[src/rtl/gate_pkg.sv]
// Shared constants for the gate-reduction pipeline: operation encodings and mode width.
package gate_pkg;

    localparam int MODE_W = 3;

    localparam logic [MODE_W-1:0] MODE_AND  = 3'b000;
    localparam logic [MODE_W-1:0] MODE_OR   = 3'b001;
    localparam logic [MODE_W-1:0] MODE_XOR  = 3'b010;
    localparam logic [MODE_W-1:0] MODE_NAND = 3'b011;
    localparam logic [MODE_W-1:0] MODE_NOR  = 3'b100;
    localparam logic [MODE_W-1:0] MODE_XNOR = 3'b101;

endpackage

[src/rtl/reduce_core.sv]
// Purely combinational N_IN-bit reduction; codes 110/111 give y=0 and flag err.
module reduce_core
    import gate_pkg::*;
#(
    parameter int N_IN = 3
) (
    input  logic [N_IN-1:0]   data,
    input  logic [MODE_W-1:0] mode,
    output logic              y,
    output logic              err
);

    // Select the reduction operator for the requested mode.
    always_comb begin
        y   = 1'b0;
        err = 1'b0;
        case (mode)
            MODE_AND:  y = &data;
            MODE_OR:   y = |data;
            MODE_XOR:  y = ^data;
            MODE_NAND: y = ~&data;
            MODE_NOR:  y = ~|data;
            MODE_XNOR: y = ~^data;
            default: begin
                y   = 1'b0;
                err = 1'b1;
            end
        endcase
    end

endmodule

[src/rtl/reduce_gate_pipe.sv]
// One-stage valid/ready pipeline around reduce_core, with a saturating count of delivered hits.
module reduce_gate_pipe
    import gate_pkg::*;
#(
    parameter int N_IN  = 3,
    parameter int CNT_W = 16
) (
    input  logic              clk,
    input  logic              rst_n,
    input  logic              in_valid,
    output logic              in_ready,
    input  logic [N_IN-1:0]   in_data,
    input  logic [MODE_W-1:0] mode,
    output logic              out_valid,
    input  logic              out_ready,
    output logic              out_y,
    output logic              out_err,
    input  logic              cnt_clr,
    output logic [CNT_W-1:0]  hit_cnt
);

    localparam logic [CNT_W-1:0] CNT_MAX = {CNT_W{1'b1}};
    localparam logic [CNT_W-1:0] CNT_ONE = {{(CNT_W-1){1'b0}}, 1'b1};

    logic             core_y_s;
    logic             core_err_s;
    logic             in_xfer_s;
    logic             out_xfer_s;
    logic             out_valid_d, out_valid_q;
    logic             out_y_d,     out_y_q;
    logic             out_err_d,   out_err_q;
    logic [CNT_W-1:0] hit_cnt_d,   hit_cnt_q;

    reduce_core #(.N_IN(N_IN)) u_core (
        .data (in_data),
        .mode (mode),
        .y    (core_y_s),
        .err  (core_err_s)
    );

    // The slot can take new data whenever it is empty or being drained this cycle.
    assign in_ready   = !out_valid_q || out_ready;
    assign in_xfer_s  = in_valid && in_ready;
    assign out_xfer_s = out_valid_q && out_ready;

    // Output slot: load on input transfer, empty on a lone output transfer, else hold.
    always_comb begin
        out_valid_d = out_valid_q;
        out_y_d     = out_y_q;
        out_err_d   = out_err_q;
        if (in_xfer_s) begin
            out_valid_d = 1'b1;
            out_y_d     = core_y_s;
            out_err_d   = core_err_s;
        end else if (out_xfer_s) begin
            out_valid_d = 1'b0;
        end else begin
            out_valid_d = out_valid_q;
        end
    end

    // Hit counter: clear wins over increment; increment stops at all-ones.
    always_comb begin
        hit_cnt_d = hit_cnt_q;
        if (cnt_clr) begin
            hit_cnt_d = {CNT_W{1'b0}};
        end else if (out_xfer_s && out_y_q && !out_err_q && (hit_cnt_q != CNT_MAX)) begin
            hit_cnt_d = hit_cnt_q + CNT_ONE;
        end else begin
            hit_cnt_d = hit_cnt_q;
        end
    end

    // State registers with asynchronous clear.
    always_ff @(posedge clk or negedge rst_n) begin
        if (!rst_n) begin
            out_valid_q <= 1'b0;
            out_y_q     <= 1'b0;
            out_err_q   <= 1'b0;
            hit_cnt_q   <= {CNT_W{1'b0}};
        end else begin
            out_valid_q <= out_valid_d;
            out_y_q     <= out_y_d;
            out_err_q   <= out_err_d;
            hit_cnt_q   <= hit_cnt_d;
        end
    end

    assign out_valid = out_valid_q;
    assign out_y     = out_y_q;
    assign out_err   = out_err_q;
    assign hit_cnt   = hit_cnt_q;

endmodule

[config.mk]
export PLATFORM = ihp-sg13g2
export DESIGN_NAME = reduce_gate_pipe
export DESIGN_NICKNAME = d
export VERILOG_FILES = /design/src/rtl/gate_pkg.sv /design/src/rtl/reduce_core.sv /design/src/rtl/reduce_gate_pipe.sv
export SDC_FILE = /design/constraint.sdc
export NUM_CORES = 1
export LEC_CHECK = 0
export ABC_CLOCK_PERIOD_IN_PS = 1500
export BUFFER_PORTS_ARGS = -buffer_cell sg13g2_buf_4
export CORE_MARGIN = 24
export CORE_UTILIZATION = 52
export DETAILED_ROUTE_END_ITERATION = 8
export PLACE_DENSITY = 0.8
export RECOVER_POWER = 50
export SYNTH_ARGS = -nofsm -noshare
export SYNTH_HDL_FRONTEND = slang
export SYNTH_HIERARCHICAL = 1
export SYNTH_SLANG_ARGS = --single-unit
[constraint.sdc]
create_clock -name clk -period 1.5 [get_ports clk]
set_input_delay 0.15 -clock clk [delete_from_list [all_inputs] [get_ports clk]]
set_output_delay 0.15 -clock clk [all_outputs]
set_load 0.005 [all_outputs]
[ihp-sg13g2_excerpts/config.mk]
# Excerpt of ihp-sg13g2/config.mk
# The design's config.mk overrides what is set with ?=.
export DONT_USE_CELLS += \
sg13g2_lgcp_1 \
sg13g2_sighold \
sg13g2_slgcp_1 \
sg13g2_dfrbp_2
export CORE_MARGIN ?= 17.5
export PLACE_DENSITY ?= 0.65
export MIN_ROUTING_LAYER    ?= Metal2
export MAX_ROUTING_LAYER    ?= Metal5
[ihp-sg13g2_excerpts/tech.lef]
# Excerpt of ihp-sg13g2/lef/sg13g2_tech.lef
LAYER Metal2
  TYPE ROUTING ;
  DIRECTION VERTICAL ;
  PITCH 0.48 ;
  WIDTH 0.20 ;
END Metal2
LAYER Metal3
  TYPE ROUTING ;
  DIRECTION HORIZONTAL ;
  PITCH 0.42 ;
  WIDTH 0.20 ;
END Metal3
LAYER Metal4
  TYPE ROUTING ;
  DIRECTION VERTICAL ;
  PITCH 0.48 ;
  WIDTH 0.20 ;
END Metal4
LAYER Metal5
  TYPE ROUTING ;
  DIRECTION HORIZONTAL ;
  PITCH 0.42 ;
  WIDTH 0.20 ;
END Metal5
# Excerpt of ihp-sg13g2/lef/sg13g2_stdcell.lef
SITE CoreSite
  CLASS CORE ;
  SIZE 0.48 BY 3.78 ;
END CoreSite
[ihp-sg13g2_excerpts/setRC.tcl]
# Excerpt of ihp-sg13g2/setRC.tcl
# kohm/um and pF/um, for estimates until the routed wires are extracted.
set_layer_rc -layer Metal2 -resistance 2.53519E-03 -capacitance 1.69121E-04
set_layer_rc -layer Metal3 -resistance 1.54329E-03 -capacitance 1.82832E-04
set_layer_rc -layer Metal4 -resistance 6.31424E-04 -capacitance 1.66454E-04
set_layer_rc -layer Metal5 -resistance 6.84051E-04 -capacitance 8.57431E-05
set_wire_rc -signal -resistance 2.07259E-03 -capacitance 1.73072E-04
set_wire_rc -clock -resistance 2.48603E-03 -capacitance 1.44812E-04
[ihp-sg13g2_excerpts/cells.lib]
/* An excerpt, not the whole library; the values are those that the flow read. It holds, for a
   selection of cell families, the type with the most total area after synthesis of the first run.
   It also covers part of the worst setup path after layout of the first run. Some of that path's
   arcs have their delay table, with only the index points near the path's slews and loads. Where
   several tables fit an arc's edges, the slowest sets its delay; tables that set no delay on this
   path are left out. The other tables are samples, cut to their first index points. Other cells,
   attributes and tables are omitted. */
/* ihp-sg13g2/lib/sg13g2_stdcell_typ_1p20V_25C.lib */
library (sg13g2_stdcell_typ_1p20V_25C) {
  delay_model : table_lookup;
  capacitive_load_unit (1,pf);
  leakage_power_unit : "1pW";
  time_unit : "1ns";
  voltage_unit : "1V";
  nom_temperature : 25;
  nom_voltage : 1.2;
  operating_conditions (sg13g2_stdcell_typ_1p20V_25C) {
    process : 1;
    temperature : 25;
    voltage : 1.2;
  }
  power_lut_template (POWER_7x7ds1) {
    variable_1 : input_transition_time;
    variable_2 : total_output_net_capacitance;
  }
  lu_table_template (TIMING_DELAY_7x7ds1) {
    variable_1 : input_net_transition;
    variable_2 : total_output_net_capacitance;
  }
  power_lut_template (passive_POWER_7x1ds1) {
    variable_1 : input_transition_time;
  }
  cell (sg13g2_a21oi_1) {
    area : 9.072;
    cell_leakage_power : 114.477;
    pin (Y) {
      direction : "output";
      function : "!((A1*A2)+B1)";
    }
    pin (A1) {
      direction : "input";
      capacitance : 0.00301392;
      rise_capacitance : 0.00298592;
      fall_capacitance : 0.00304192;
    }
    pin (A2) {
      direction : "input";
      capacitance : 0.00304949;
      rise_capacitance : 0.00309582;
      fall_capacitance : 0.00300316;
    }
    pin (B1) {
      direction : "input";
      capacitance : 0.00287829;
      rise_capacitance : 0.0029488;
      fall_capacitance : 0.00280779;
    }
  }
  cell (sg13g2_and4_1) {
    area : 14.5152;
    pin (X) {
      direction : "output";
      function : "(A*B*C*D)";
      timing () {
        related_pin : "B";
        timing_sense : positive_unate;
        timing_type : combinational;
        cell_rise (TIMING_DELAY_7x7ds1) {
          index_1 ("0.0186, 0.0966, 0.174");
          index_2 ("0.001, 0.0234");
          values ( \
            "0.127583, 0.210797", \
            "0.157046, 0.240545", \
            "0.18056, 0.26552" \
          );
        }
      }
    }
    pin (A) {
      direction : "input";
      capacitance : 0.00236977;
      rise_capacitance : 0.0023564;
      fall_capacitance : 0.00238314;
    }
    pin (B) {
      direction : "input";
      capacitance : 0.00249579;
      rise_capacitance : 0.00253026;
      fall_capacitance : 0.00246131;
    }
    pin (C) {
      direction : "input";
      capacitance : 0.00249119;
      rise_capacitance : 0.00253497;
      fall_capacitance : 0.00244741;
    }
    pin (D) {
      direction : "input";
      capacitance : 0.00249915;
      rise_capacitance : 0.00255237;
      fall_capacitance : 0.00244592;
    }
  }
  cell (sg13g2_buf_1) {
    area : 7.2576;
    pin (X) {
      direction : "output";
      function : "A";
      timing () {
        related_pin : "A";
        timing_sense : positive_unate;
        timing_type : combinational;
        cell_fall (TIMING_DELAY_7x7ds1) {
          index_1 ("0.0186, 0.0966, 0.174");
          index_2 ("0.0234, 0.039");
          values ( \
            "0.107891, 0.142774", \
            "0.142136, 0.177085", \
            "0.163464, 0.198522" \
          );
        }
      }
    }
    pin (A) {
      direction : "input";
      capacitance : 0.00226339;
      rise_capacitance : 0.00229273;
      fall_capacitance : 0.00223405;
    }
  }
  cell (sg13g2_dfrbpq_1) {
    area : 48.9888;
    cell_leakage_power : 510.516;
    pin (Q) {
      direction : "output";
      function : "IQ";
      timing () {
        related_pin : "CLK";
        timing_sense : non_unate;
        timing_type : rising_edge;
        cell_rise (TIMING_DELAY_7x7ds1) {
          index_1 ("0.0186, 0.0966");
          index_2 ("0.0234, 0.039");
          values ( \
            "0.221556, 0.264872", \
            "0.259702, 0.303134" \
          );
        }
      }
    }
    pin (CLK) {
      direction : "input";
      capacitance : 0.00276968;
      rise_capacitance : 0.00296935;
      fall_capacitance : 0.00253673;
      internal_power () {
        rise_power (passive_POWER_7x1ds1) {
          index_1 ("0.0186, 0.0966, 0.174");
          values ( \
            "0.0110468, 0.0106605, 0.0106869" \
          );
        }
      }
    }
    pin (D) {
      direction : "input";
      capacitance : 0.00141962;
      rise_capacitance : 0.00140953;
      fall_capacitance : 0.00142972;
    }
    pin (RESET_B) {
      direction : "input";
      capacitance : 0.00508666;
      rise_capacitance : 0.00509659;
      fall_capacitance : 0.00507838;
    }
    ff (IQ,IQN) {
      clear : "RESET_B'";
      clocked_on : "CLK";
      next_state : "D";
    }
  }
  cell (sg13g2_mux2_1) {
    area : 18.144;
    cell_leakage_power : 246.339;
    pin (X) {
      direction : "output";
      function : "(!S*A0)+(S*A1)";
      timing () {
        related_pin : "S";
        timing_sense : negative_unate;
        timing_type : combinational;
        when : "(A0 * !A1)";
        cell_fall (TIMING_DELAY_7x7ds1) {
          index_1 ("0.0966, 0.174");
          index_2 ("0.001, 0.0234, 0.039");
          values ( \
            "0.171992, 0.237997, 0.274246", \
            "0.193266, 0.259153, 0.295551" \
          );
        }
      }
      internal_power () {
        related_pin : "S";
        rise_power (POWER_7x7ds1) {
          index_1 ("0.0186, 0.0966, 0.174");
          index_2 ("0.001, 0.0234, 0.039");
          values ( \
            "0.00907677, 0.00945737, 0.00948487", \
            "0.00898543, 0.00934673, 0.00940513", \
            "0.00895423, 0.00924473, 0.00930633" \
          );
        }
      }
    }
    pin (A0) {
      direction : "input";
      capacitance : 0.00278055;
      rise_capacitance : 0.00282301;
      fall_capacitance : 0.00273808;
    }
    pin (A1) {
      direction : "input";
      capacitance : 0.00288461;
      rise_capacitance : 0.0029269;
      fall_capacitance : 0.00284232;
    }
    pin (S) {
      direction : "input";
      capacitance : 0.00505031;
      rise_capacitance : 0.00509659;
      fall_capacitance : 0.00500403;
    }
  }
  cell (sg13g2_nand3_1) {
    area : 9.072;
    cell_leakage_power : 87.1848;
    pin (Y) {
      direction : "output";
      function : "!(A*B*C)";
      timing () {
        related_pin : "A";
        timing_sense : negative_unate;
        timing_type : combinational;
        cell_fall (TIMING_DELAY_7x7ds1) {
          index_1 ("0.0186, 0.0966");
          index_2 ("0.001, 0.0234");
          values ( \
            "0.0439296, 0.180243", \
            "0.0694206, 0.217081" \
          );
        }
      }
    }
    pin (A) {
      direction : "input";
      capacitance : 0.00287977;
      rise_capacitance : 0.00291574;
      fall_capacitance : 0.0028438;
    }
    pin (B) {
      direction : "input";
      capacitance : 0.00300949;
      rise_capacitance : 0.00311491;
      fall_capacitance : 0.00290407;
    }
    pin (C) {
      direction : "input";
      capacitance : 0.00297917;
      rise_capacitance : 0.00310025;
      fall_capacitance : 0.00285809;
    }
  }
  cell (sg13g2_nor3_1) {
    area : 9.072;
    cell_leakage_power : 95.0841;
    pin (Y) {
      direction : "output";
      function : "!(A+B+C)";
    }
    pin (A) {
      direction : "input";
      capacitance : 0.00301098;
      rise_capacitance : 0.00297013;
      fall_capacitance : 0.00305182;
    }
    pin (B) {
      direction : "input";
      capacitance : 0.00302226;
      rise_capacitance : 0.00301265;
      fall_capacitance : 0.00303188;
    }
    pin (C) {
      direction : "input";
      capacitance : 0.00289876;
      rise_capacitance : 0.00297618;
      fall_capacitance : 0.00282134;
    }
  }
  cell (sg13g2_nor4_2) {
    area : 21.7728;
    pin (Y) {
      direction : "output";
      function : "!(A+B+C+D)";
      timing () {
        related_pin : "B";
        timing_sense : negative_unate;
        timing_type : combinational;
        cell_rise (TIMING_DELAY_7x7ds1) {
          index_1 ("0.0186, 0.0966");
          index_2 ("0.001, 0.0468, 0.078");
          values ( \
            "0.106402, 0.381209, 0.565723", \
            "0.131772, 0.407908, 0.592791" \
          );
        }
      }
    }
    pin (A) {
      direction : "input";
      capacitance : 0.00575888;
      rise_capacitance : 0.00569235;
      fall_capacitance : 0.0058254;
    }
    pin (B) {
      direction : "input";
      capacitance : 0.00571716;
      rise_capacitance : 0.00569981;
      fall_capacitance : 0.0057345;
    }
    pin (C) {
      direction : "input";
      capacitance : 0.00567206;
      rise_capacitance : 0.00570015;
      fall_capacitance : 0.00564397;
    }
    pin (D) {
      direction : "input";
      capacitance : 0.00553397;
      rise_capacitance : 0.00571868;
      fall_capacitance : 0.00534926;
    }
  }
}
Yosys cells after proc, flatten, opt, wreduce, memory -nomap -nowiden

Index checks and enable logic that the tools add are counted.

Register bits: 19
Output and inout bits: 20
Word-level logic and storage cells: 35

Add/sub/neg operators: 1
Eq/ne operators: 6
Mux-type cells: 6
Reduce and logical (&&, ||, !) cells: 18

Operator list:

| kind                    | count |
|---|---|
| $mux W16                | 2 |
| $add A16 B1 Y16 const B | 1 |
| $ne A16 B16 Y1 const B  | 1 |
| $eq A3 B2 Y1 const B    | 2 |
| $eq A3 B3 Y1 const B    | 2 |
| $pmux W1 S6             | 1 |
| $reduce_or A6 Y1        | 1 |
| $logic_and A1 B1 Y1     | 5 |
| $logic_not A1 Y1        | 4 |
| $reduce_bool A2 Y1      | 2 |
| $eq A3 B1 Y1 const B    | 1 |
| $logic_not A3 Y1        | 1 |
| $mux W1                 | 3 |
| $reduce_and A3 Y1       | 1 |
| $reduce_or A3 Y1        | 1 |
| $reduce_xnor A3 Y1      | 1 |
| $reduce_xor A3 Y1       | 1 |
| $logic_or A1 B1 Y1      | 1 |

Longest topological paths before layout

Gate-level depths: netlist of the first run.

Depth after elaboration: 6
Depth in mapped cells: 5
Depth with buffers taken out: 5

Modules after synthesis

Netlist of the first run, hierarchy kept.

By module, submodules not included:

| module           | instances | cells each | area each (sq um) |
|---|---|---|---|
| reduce_gate_pipe | 1         | 109        | 1,828.9 |
| reduce_core      | 1         | 21         | 208.7 |

Least setup slack after synthesis of the first run

OpenSTA, ideal clock, no wires.

Path type: register to register
Start: register hit_cnt_q[0] (netlist: hit_cnt[0])
End: register hit_cnt_q[10] (netlist: hit_cnt[10])
Data arrival time: 1,007 ps
Data required time: 1,378 ps
Path slack: 371 ps
Stages on the path, launching flop included: 6
Path buffers: 1
Cells stage by stage: dfrbpq_1 -> and4_1 -> nand3_1 -> buf_2 -> nor4_1 -> mux2_1

Cells in the longest elaborated chain, start to end: 3
Elaborated cells on any way between the ends: 6
Classes of those cells: 1 x add/sub; 1 x eq/ne; 2 x mux; 2 x reduce/logical

RTL lines:

| what                                              | line                                           | RTL |
|---|---|---|
| from (decl)                                       | reduce_gate_pipe.sv:32                         | `logic [CNT_W-1:0] hit_cnt_d, hit_cnt_q;` |
| from (signal assigned)                            | reduce_gate_pipe.sv:80                         | `hit_cnt_q <= {CNT_W{1'b0}};` |
| from (signal assigned)                            | reduce_gate_pipe.sv:85                         | `hit_cnt_q <= hit_cnt_d;` |
| $add A16 B1 Y16 or $ne A16 B16 Y1 (tied branches) | reduce_gate_pipe.sv:68, reduce_gate_pipe.sv:67 |  |
| $mux W16 or $logic_and A1 B1 Y1 (tied branches)   | reduce_gate_pipe.sv:67                         | `end else if (out_xfer_s && out_y_q && !out_err_q && (hit_cnt_q != CNT_MAX)) begin` |
| $mux W16 or $reduce_bool A2 Y1 (tied branches)    | --                                             |  |

Parallel ways exist; a longest one is shown, timed or not. The select of a mux whose other input is x is not followed.
A chain may end at the register's enable or synchronous reset.

Worst setup path in the final report of the first run

Start: register hit_cnt_q[0] (netlist: hit_cnt[0])
End: register hit_cnt_q[8] (netlist: hit_cnt[8])

The elaborated chain is that of the path after synthesis.

Cells and area after synthesis of the first run, for the excerpt's cell types

Instances and area:

| library cell     | count | area of all instances (sq um) |
|---|---|---|
| dfrbpq_1         | 19    | 930.8 |
| mux2_1           | 7     | 127.0 |
| nor3_1           | 13    | 117.9 |
| nand3_1          | 9     | 81.6 |
| a21oi_1          | 8     | 72.6 |
| and4_1           | 3     | 43.5 |
| nor4_2           | 2     | 43.5 |
| buf_1            | 2     | 14.5 |
| other types (15) | 67    | 606.0 |
| all cells        | 130   | 2,037.6 |

Worst setup path after layout of the first run, arc by arc

Extracted parasitics: loads include the wires, and delays are computed at the effective capacitance, not at the whole load.

Path type: register to register
Clock arrival at the launching flip-flop: 0.1906 ns

Arcs:

| library cell | arc      | edges        | input wire delay (ns) | slew at the input (ns) | fanout | output load (pF) | cell delay (ns) | arrival at the output (ns) |
|---|---|---|---|---|---|---|---|---|
| dfrbpq_1     | CLK to Q | rise to rise | 0.0000                | 0.0572                 | 7      | 0.0294           | 0.2569          | 0.4475 |
| and4_1       | B to X   | rise to rise | 0.0005                | 0.1250                 | 4      | 0.0151           | 0.2184          | 0.6663 |
| nand3_1      | A to Y   | rise to fall | 0.0001                | 0.0844                 | 3      | 0.0157           | 0.1612          | 0.8276 |
| buf_1        | A to X   | fall to fall | 0.0002                | 0.1591                 | 6      | 0.0263           | 0.1656          | 0.9934 |
| nor4_2       | B to Y   | fall to rise | 0.0003                | 0.0886                 | 2      | 0.0135           | 0.2043          | 1.1980 |
| mux2_1       | S to X   | rise to fall | 0.0002                | 0.1704                 | 1      | 0.0036           | 0.2000          | 1.3982 |

Data arrival time: 1.3982 ns
Data required time: 1.5814 ns
Path slack: 0.1832 ns

==> summary.txt, run 1 <==
Status
  – Status: finished clean

Cells and area
  – P&R area growth vs syn: 24.8%
  – Fin util: 71.8%
  – Final net count: 182
  – Share of layout cells above drive strength 1: 17.6%
  – N_diodes: 0
  – Fill cells: 163

Clock tree
  – CTS root buf: buf_2
  – CTS Hold Bufs: 0
  – TritonCTS Buffers: 5
  – Worst skew pair latency: 190 ps
  – CTS clock-pin slew for the worst setup and hold paths: 60 ps
  – CTS tree: built
  – Clock Tree Buf Depth: 2
  – Post-cts resize count: 0
  – CTS H-Tree Depth: 2
  – Post-CTS setup buffer count: 0
  – Clk sinks: 19

Critical path
  – WP data arrival: 1400 ps
  – Critical path's largest stage delay: 260 ps
  – Worst-path cell chain: and4_1 -> nand3_1 -> buf_1 -> nor4_2 -> mux2_1
  – Setup CP Type: flop to flop
  – Setup crit end kind: flop
  – CP Launch Type: flop
  – Worst EP required: 1580 ps
  – Critical path fanouts, max: 7
  – CP max stage cell: dfrbpq_1

STA
  – RSZ-0062 raised after global routing: false
  – Slew HR: 85.9%
  – Setup TNS: 0 ps
  – Tcrit/Tclk final: 87.8%
  – Fmax: 759 MHz
  – Setup violators final: 0
  – Final Hold Fails: 0
  – Clk_skew: 3.92 ps
  – Max-fanout violation count: 0
  – Min cycle time layout: 1320 ps
  – Worst Max-Slew Pin Slew: 354 ps
  – Final Max Slew Viols: 0

Run
  – Max-Cap Viols: 0

Pwr
  – PwrDens: 379 mW/mm²
  – Reg power frac: 73.0%
  – Combinational Power Share: 8.9%
  – Clk pwr share: 18.1%
  – Worst vdd ir: 2.87 mV
  – Sw frac: 16.2%
  – Switching power: 156 µW
  – Leakage: 0.0775 µW
  – Internal power: 808 µW

Yosys
  – Most common library cells after synthesis: dfrbpq_1 (19), nor3_1 (13), nor2_1 (12)
  – Yosys warnings: 4
  – Syn Inst Count: 130
  – Post-synthesis register bit count: 19
  – Synth area leader: dfrbpq_1
  – Post-Synthesis Net Count: 141
  – Netlist cell types: 23
  – Register area share after synthesis: 45.7%
  – Top-count cell post-synth: dfrbpq_1
  – Netlist Area Pre-Place: 0.00204 mm²
  – Synth top area share: 45.7%
  – Synth Area per Inst: 15.7 µm²
  – Main area contributors after synthesis: dfrbpq_1 (46%), mux2_1 (6.2%), nor3_1 (5.8%)
  – Main synth FF type: dfrbpq_1

Floorplan
  – Initial Util: 57.6%
  – Die width: 111 µm
  – Well Taps: 0
  – I/O pins: 31
  – Core Box Area: 0.00354 mm²
  – Die height: 111 µm
  – Die Area: 0.0122 mm²
  – Core Rows: 15

Global routing
  – Largest net degree at the start of global routing: 9
  – First-pass GRT wire length: 6.72 mm
  – Total GRT Usage: 4.98%
  – Vias in the first global route: 1122
  – Initial antenna violation count: 0
  – Grt total ovfl: 0

Detailed routing
  – Routed wl Metal3: 1.87 mm
  – Detailed-route via count: 1069
  – Via density: 6.29
  – DRT Pass-1 Iters: 4
  – DRT iter0 DRCs: 47
  – Wl on Metal2: 2.10 mm
  – Highest routed layer: Metal4
  – Total detailed-routing wirelength: 4.08 mm
  – DR WL/cell: 24.0 µm
  – Routed Antenna Nets: 0
  – Wire length on Metal4: 102 µm
  – DRC viols: 0

Placed design
  – GPL Wtd Cong: 0.507
  – Post-detail-place hpwl: 3.37 mm
  – Port bufs: 30

Min path
  – Hold Crit Class: primary input to flop
## final timing paths
kind	slack, ps	to	cells past startpoint	from
max	180	hit_cnt[8]	5	hit_cnt[0]
max reg2reg	180	hit_cnt[8]	5	hit_cnt[0]
min	120	hit_cnt[2]	2	cnt_clr
min in group asynchronous	200	hit_cnt[4]	1	rst_n
min reg2reg	340	hit_cnt[9]	2	hit_cnt[9]
max in group asynchronous	1010	out_valid	2	rst_n
## area by class of cell
cell class,count,area [µm²],area share (%)
clock buffers,5,45.4,1.78
flip-flops and latches,19,931,36.6
multi-input cells,98,1030,40.3
clock inverters,1,5.44,0.214
inverters,9,49.0,1.93
repair buffers,38,486,19.1
## worst max-delay path: cells and delay by family, from the launching register on
| family | cells | cell delay (ps) |
|---|---|---|
| simple gates | 3 | 580 |
| mux | 1 | 200 |
| flops | 1 | 260 |
| buf+inv | 1 | 170 |
## registers in the layout, indices dropped and copies added (netlist names)
name and count:
hit_cnt 16, out_err 1, out_valid 1, out_y 1
## layer usage
| layer | track usage (%) | vias up |
|---|---|---|
| Metal1 | - | 563 |
| Metal2 | 12.2 | 484 |
| Metal3 | 8.21 | 22 |
| Metal4 | 0 | 0 |
| Metal5 | 0 | - |
## power groups by stage
stage	clock network (µW)	registers [µW]	logic [µW]
after global routing	208	702	94.7
after CTS	180	703	88.7
after detailed placement	0	715	88.5
after floorplan	0	713	36.3
after global placement	0	714	86.3
final	174	703	86.1
## cells by family after synthesis
group / after synthesis / synth area share, %
XOR/XNOR: 1 / 0.712
flip-flops: 19 / 45.7
AO/OA/AOI/OAI: 16 / 8.19
multiplexers: 7 / 6.23
AND/OR/NAND/NOR: 74 / 35.2
buffers and inverters: 13 / 4.01
## placed cells by master, fill, tap and decap left out
master         instances
buf_4                 22
dfrbpq_1              19
nor3_1                13
nor2_1                12
inv_1                 10
nor2b_1               10
nand3_1                9
buf_1                  9
a21oi_1                8
mux2_1                 7
dlygate4sd2_1          7
nor4_1                 5
nand2_1                5
buf_2                  5
and2_1                 4
nand4_1                4
o21ai_1                4
a221oi_1               4
nand2b_1               3
and4_1                 3
nor4_2                 2
or3_1                  2
xor2_1                 1
nand3b_1               1
and4_2                 1
## metrics by stage
| stage | hold slack (ps) | cells | total power (µW) | setup slack (ps) | instance area (µm²) |
|---|---|---|---|---|---|
| 2_1_floorplan | 247 | 130 | 749 | 371 | 2040 |
| 3_3_place_gp | 312 | 164 | 800 | 234 | 2500 |
| 3_5_place_dp | 319 | 164 | 803 | 213 | 2500 |
| 4_1_cts | 110 | 170 | 972 | 194 | 2550 |
| 5_1_grt | 91.8 | 170 | 1010 | 39.6 | 2540 |
| 6_report | 120 | 170 | 964 | 183 | 2540 |
Note: power is estimated with default switching activity, not from simulation.
==> run 2, diff against run 1 <==
BUFFER_PORTS_ARGS = -buffer_cell sg13g2_buf_2   (was -buffer_cell sg13g2_buf_4)
PLACE_DENSITY = 0.89   (was 0.8)
==> run 2 against run 1 <==
  * Combinational power shrank 13%
  * Critical path depth down 1
  * Final cell count is the same
  * Utilization down 4.9 points
  * Non-clock buffer count did not move
  * Largest power group unchanged
  * Critical endpoint is now hit_cnt[14]
==> summary.txt, run 2 (synthesis results as in run 1) <==
Status
  – Status: finished clean

Global routing
  – Initial antenna violation count: 0 (unchanged)
  – Largest net degree at the start of global routing: 9 (unchanged)
  – Vias in the first global route: 1063 (-5.3%)
  – First-pass GRT wire length: 6.84 mm (+1.7%)
  – Grt total ovfl: 0 (unchanged)
  – Total GRT Usage: 5.07% (+0.083 points)

STA
  – Final Max Slew Viols: 0 (unchanged)
  – Slew HR: 85.1% (-0.76 points)
  – Final Hold Fails: 0 (unchanged)
  – Fmax: 773 MHz (+1.7%)
  – RSZ-0062 raised after global routing: false
  – Min cycle time layout: 1290 ps (-22.5 ps)
  – Clk_skew: 2.92 ps (-1.00 ps)
  – Setup TNS: 0 ps (unchanged)
  – Tcrit/Tclk final: 86.3% (-1.5 points)
  – Worst Max-Slew Pin Slew: 373 ps (+19.1 ps)
  – Max-fanout violation count: 0 (unchanged)
  – Setup violators final: 0 (unchanged)

Floorplan
  – Die Area: 0.0122 mm² (unchanged)
  – Die height: 111 µm (unchanged)
  – Initial Util: 57.6% (unchanged)
  – Core Rows: 15 (unchanged)
  – Core Box Area: 0.00354 mm² (unchanged)
  – Die width: 111 µm (unchanged)
  – Well Taps: 0 (unchanged)
  – I/O pins: 31 (unchanged)

Clock tree
  – Worst skew pair latency: 190 ps (about the same)
  – TritonCTS Buffers: 5 (unchanged)
  – CTS tree: built
  – Post-CTS setup buffer count: 0 (unchanged)
  – CTS root buf: buf_2
  – CTS clock-pin slew for the worst setup and hold paths: 60 ps (about the same)
  – Clk sinks: 19 (unchanged)
  – Post-cts resize count: 0 (unchanged)
  – CTS Hold Bufs: 0 (unchanged)
  – CTS H-Tree Depth: 2 (unchanged)
  – Clock Tree Buf Depth: 2 (unchanged)

Min path
  – Hold Crit Class: primary input to flop
  – Hold Path Stages: 2 (unchanged)
  – HP Start: in_valid

Cells and area
  – Commonest cells after routing, fill and taps aside: buf_2 (25), dfrbpq_1 (19), buf_1 (18), nor3_1 (13), nor2_1 (12)
  – Largest register FFs: 16 (unchanged)
  – Register Area: 931 µm² (unchanged)
  – Design Area, Final: 0.00237 mm² (-6.9%)
  – N_diodes: 0 (unchanged)
  – P&R area growth vs syn: 16.2%
  – Area of the multi-input gates: 0.00103 mm² (unchanged)
  – Final net count: 182 (unchanged)
  – Fill cells: 185 (+13%)
  – Share of layout cells above drive strength 1: 16.5% (-1.2 points)
  – Commonest non-fill, non-tap cell in the layout: buf_2

Detailed routing
  – Routed Antenna Nets: 0 (unchanged)
  – DRC viols: 0 (unchanged)
  – Detailed-route via count: 1094 (+2.3%)
  – Via density: 6.44 (+2.3%)
  – DRT iter0 DRCs: 96 (+100%)
  – DRT Pass-1 Iters: 4 (unchanged)
  – DR WL/cell: 25.0 µm (+4.2%)
  – Total detailed-routing wirelength: 4.25 mm (+4.2%)

Critical path
  – Setup CP Type: flop to flop
  – CP max stage cell: nor3_1
  – Worst-path cell chain: nand3_1 -> nor3_1 -> nand3_1 -> a221oi_1
  – Critical Path Start: hit_cnt[7]
  – WP data arrival: 1350 ps (-50 ps)
  – Worst R2R Start: hit_cnt[7]
  – R2R depth: 4 (-1)
  – CP Depth: 4 (-1)
  – Delay-heaviest family, CP: simple AND/OR/NAND/NOR gates
  – Setup crit end kind: flop
  – Critical path fanouts, max: 6 (-1)
  – Most Frequent Cell on Critical Path: nand3_1
  – Critical path's largest stage delay: 360 ps (+100 ps)
  – CP Launch Type: flop
  – Worst EP required: 1550 ps (-30 ps)
  – Buf+Inv Stages, Crit Path: 0 (-1)

Run
  – Max-Cap Viols: 0 (unchanged)

Placed design
  – DP Area: 0.00234 mm² (-6.5%)
  – Post-detail-place hpwl: 3.50 mm (+4.0%)
  – GPL Wtd Cong: 0.511 (+0.81%)
  – Port bufs: 30 (unchanged)

Pwr
  – PwrDens: 403 mW/mm² (+6.3%)
  – Leakage: 0.0833 µW (+7.5%)
  – Worst vdd ir: 3.38 mV (+18%)
-- run 2: cell count changes in the layout (fill, tap and decap cells not counted) --
cell / before / now
buf_1: 9 / 18
buf_4: 22 / 0
dlygate4sd2_1: 7 / 0
buf_2: 5 / 25
-- run 2: cell type report --
| class | count | share of cell area [%] |
|---|---|---|
| Multi-Input combinational cell | 98 | 43.3 |
| Sequential cell | 19 | 39.3 |
| Timing Repair Buffer | 38 | 13.2 |
| Inverter | 9 | 2.07 |
| Clock buffer | 5 | 1.92 |
| Clock inverter | 1 | 0.230 |
-- run 2: path summary, 6_finish.rpt --
check,slack (ps),end
setup / recovery,210,hit_cnt[14]
hold / removal,130,out_valid
setup reg to reg,210,hit_cnt[14]
hold reg to reg,300,hit_cnt[9]
max in group asynchronous,1000,hit_cnt[12]
min in group asynchronous,190,hit_cnt[1]
-- run 2: metal layers --
metal | vias up | wire (µm) | global-route usage, %
Metal1 | 563 | - | -
Metal2 | 496 | 2250 | 13.1
Metal3 | 35 | 1820 | 7.80
Metal4 | 0 | 176 | 0
Metal5 | - | 0 | 0
-- run 2: where the power goes --
part / internal (µW) / switching (µW)
Combinational: 33.1 / 41.8
Clock: 68.2 / 108
Sequential: 694 / 8.41
-- run 2: worst register-to-register path: cells and delay by family, from the launching register on --
family,cells,stage delay [ps]
flops,1,240
compound gates,1,170
simple gates,3,750
-- run 2: per-stage QoR --
step	std cells	hold slack (ps)	total power, µW	util [%]	setup slack (ps)
floorplan	130	247	749	-	371
global placement	164	286	786	66.0	304
detailed placement	164	292	792	66.0	226
CTS	170	114	961	67.4	220
global route	170	103	992	66.9	101
finish	170	125	954	66.9	206
==> run 3, diff against run 2 <==
ABC_CLOCK_PERIOD_IN_PS = 1300   (was 1500)
clock period = 1.3 ns   (was 1.5 ns; I/O delays follow)
==> run 3 against run 2 <==
  * Clock power is 16% higher
  * Final cell count is 3.5% higher
  * Worst hold slack got worse by 26 ps
  * Critical path depth increased by 1
  * Critical endpoint is now hit_cnt[8]
==> summary.txt, run 3 (synthesis results as in run 1) <==
Status
  – Status: finished clean

Floorplan
  – I/O pins: 31 (unchanged)
  – Well Taps: 0 (unchanged)
  – Core Box Area: 0.00354 mm² (unchanged)
  – Die width: 111 µm (unchanged)
  – Initial Util: 57.6% (unchanged)
  – Die Area: 0.0122 mm² (unchanged)
  – Die height: 111 µm (unchanged)
  – Core Rows: 15 (unchanged)

Detailed routing
  – Total detailed-routing wirelength: 4.13 mm (-2.7%)
  – Wire length on Metal4: 246 µm (+40%)
  – DRT Pass-1 Iters: 4 (unchanged)
  – DR WL/cell: 23.5 µm (-6.0%)
  – Wl on Metal2: 2.13 mm (-5.2%)
  – Routed wl Metal3: 1.75 mm (-3.7%)
  – DRC viols: 0 (unchanged)
  – Via density: 6.47 (+0.48%)
  – DRT iter0 DRCs: 98 (+2.1%)
  – Detailed-route via count: 1138 (+4.0%)
  – Routed Antenna Nets: 0 (unchanged)

Min path
  – HP Start: in_valid
  – Hold Crit Class: primary input to flop

STA
  – Final Max Slew Viols: 0 (unchanged)
  – Final Hold Fails: 0 (unchanged)
  – Fmax: 801 MHz (+3.7%)
  – Slew HR: 88.0% (+2.9 points)
  – RSZ-0062 raised after global routing: true
  – Clk_skew: 7.60 ps (+4.68 ps)
  – Max-fanout violation count: 0 (unchanged)
  – Min cycle time layout: 1250 ps (-45.8 ps)
  – Setup TNS: 0 ps (unchanged)
  – Tcrit/Tclk final: 96.0% (+9.8 points)
  – Setup violators final: 0 (unchanged)
  – Worst Max-Slew Pin Slew: 300 ps (-73.0 ps)

Clock tree
  – Clock Tree Buf Depth: 2 (unchanged)
  – TritonCTS Buffers: 5 (unchanged)
  – Clk sinks: 19 (unchanged)
  – CTS tree: built
  – Worst skew pair latency: 200 ps (about the same)
  – CTS Hold Bufs: 0 (unchanged)
  – CTS clock-pin slew for the worst setup and hold paths: 60 ps (about the same)
  – CTS root buf: buf_2
  – CTS H-Tree Depth: 2 (unchanged)

Cells and area
  – Commonest non-fill, non-tap cell in the layout: buf_2
  – Fin cells: 176 (+3.5%)
  – Fin util: 68.7% (+1.7 points)
  – Share of layout cells above drive strength 1: 19.3% (+2.8 points)
  – Final net count: 188 (+3.3%)
  – Largest register FFs: 16 (unchanged)
  – Fill cells: 176 (-4.9%)
  – P&R area growth vs syn: 19.2%
  – Commonest cells after routing, fill and taps aside: buf_2 (28), buf_1 (21), dfrbpq_1 (18), nor2_1 (12), nor3_1 (12)
  – N_diodes: 0 (unchanged)

Critical path
  – Critical path fanouts, max: 6 (unchanged)
  – Worst-path cell chain: and4_1 -> nand3_1 -> buf_2 -> nor4_2 -> mux2_1
  – Critical R2R Capture: hit_cnt[8]
  – Buf+Inv Stages, Crit Path: 1 (+1)
  – Worst Setup EP: hit_cnt[8]
  – Setup crit end kind: flop
  – FF-to-FF setup slack: 50 ps (-150 ps)
  – R2R depth: 5 (+1)
  – Worst R2R Start: hit_cnt[1]
  – CP Launch Type: flop
  – WP data arrival: 1330 ps (-20 ps)
  – CP Depth: 5 (+1)
  – Worst EP required: 1380 ps (-170 ps)
  – Critical Path Start: hit_cnt[1]
  – Delay-heaviest family, CP: simple AND/OR/NAND/NOR gates
  – Setup CP Type: flop to flop
  – Critical path's largest stage delay: 250 ps (-110 ps)
  – CP max stage cell: dfrbpq_1

Pwr
  – Combinational Power Share: 8.2% (+0.3 points)
  – Internal power: 923 µW (+16%)
  – Leakage: 0.0805 µW (-3.4%)
  – Clk pwr share: 18.4% (about the same)
  – Reg power frac: 73.4% (-0.3 points)
  – Worst vdd ir: 3.44 mV (+1.8%)
  – PwrDens: 455 mW/mm² (+13%)
  – Switching power: 183 µW (+15%)
  – Sw frac: 16.5% (-0.081 points)

Placed design
  – Post-detail-place hpwl: 3.35 mm (-4.4%)
  – Port bufs: 30 (unchanged)
  – GPL Wtd Cong: 0.510 (about the same)
  – Placed cells: 168 (+2.4%)

Global routing
  – Metal3 Use GR: 7.39% (-0.41 points)
  – Grt total ovfl: 0 (unchanged)
  – Total GRT Usage: 4.94% (-0.13 points)
  – Metal2 Usage GRT: 13.1% (-0.038 points)
  – Initial antenna violation count: 0 (unchanged)
  – Vias in the first global route: 1085 (+2.1%)
  – First-pass GRT wire length: 6.64 mm (-3.0%)
  – Most used routing layer: Metal2
  – Largest net degree at the start of global routing: 9 (unchanged)
  – Metal4 Use GR: 0% (unchanged)

Run
  – Max-Cap Viols: 0 (unchanged)
run 3: cell types whose count changed in the layout (fill, tap and decap cells not counted), sizes merged:
cell,change
buf,+6
run 3: cell type report:
class	count	area [µm²]	area share, %
Multi-Input combinational cell	98	1040	42.6
Sequential cell	19	933	38.4
Timing Repair Buffer	44	361	14.9
Inverter	9	49.0	2.02
Clock buffer	5	45.4	1.87
Clock inverter	1	5.44	0.224
run 3: repair_timing:
item	CTS	global route
setup buffers	0	2
hold endpoints to repair	0	0
resized for setup	0	4
setup endpoints to repair	0	6
run 3: how the worst min path moves through the flow:
stage / to / slack, ps / cells after the start
global placement: hit_cnt[9] / 290 / 2
global route: out_valid / 90 / 2
CTS: out_valid / 90 / 2
floorplan: hit_cnt[0] / 230 / 0
detailed placement: hit_cnt[9] / 300 / 2
finish: out_valid / 100 / 2
run 3: per-layer routing:
metal	vias to the layer above	share of wire [%]
Metal4	0	6.0
Metal1	576	-
Metal3	68	42
Metal5	-	0
Metal2	494	52
run 3: per-stage QoR:
| stage | worst slack (ps) | area, µm² | total power (µW) | hold WS (ps) |
|---|---|---|---|---|
| 2_1_floorplan | 171 | 2040 | 865 | 227 |
| 3_3_place_gp | 126 | 2360 | 908 | 291 |
| 3_5_place_dp | 46.3 | 2360 | 913 | 299 |
| 4_1_cts | 34.1 | 2410 | 1110 | 88.9 |
| 5_1_grt | -8.97 | 2430 | 1150 | 88.7 |
| 6_report | 51.5 | 2430 | 1110 | 98.9 |
run 3: power groups by stage:
stage	clock network [µW]	registers [µW]	logic (µW)
finish	204	812	90.2
global route	236	812	101
CTS	208	811	89.2
floorplan	0	823	41.9
global placement	0	822	86.0
detailed placement	0	824	88.7
run 3: worst register-to-register path, stage by stage, from the launching register on:
cell      delay (ps)
dfrbpq_1         250
and4_1           210
nand3_1          140
buf_2            140
nor4_2           190
mux2_1           200
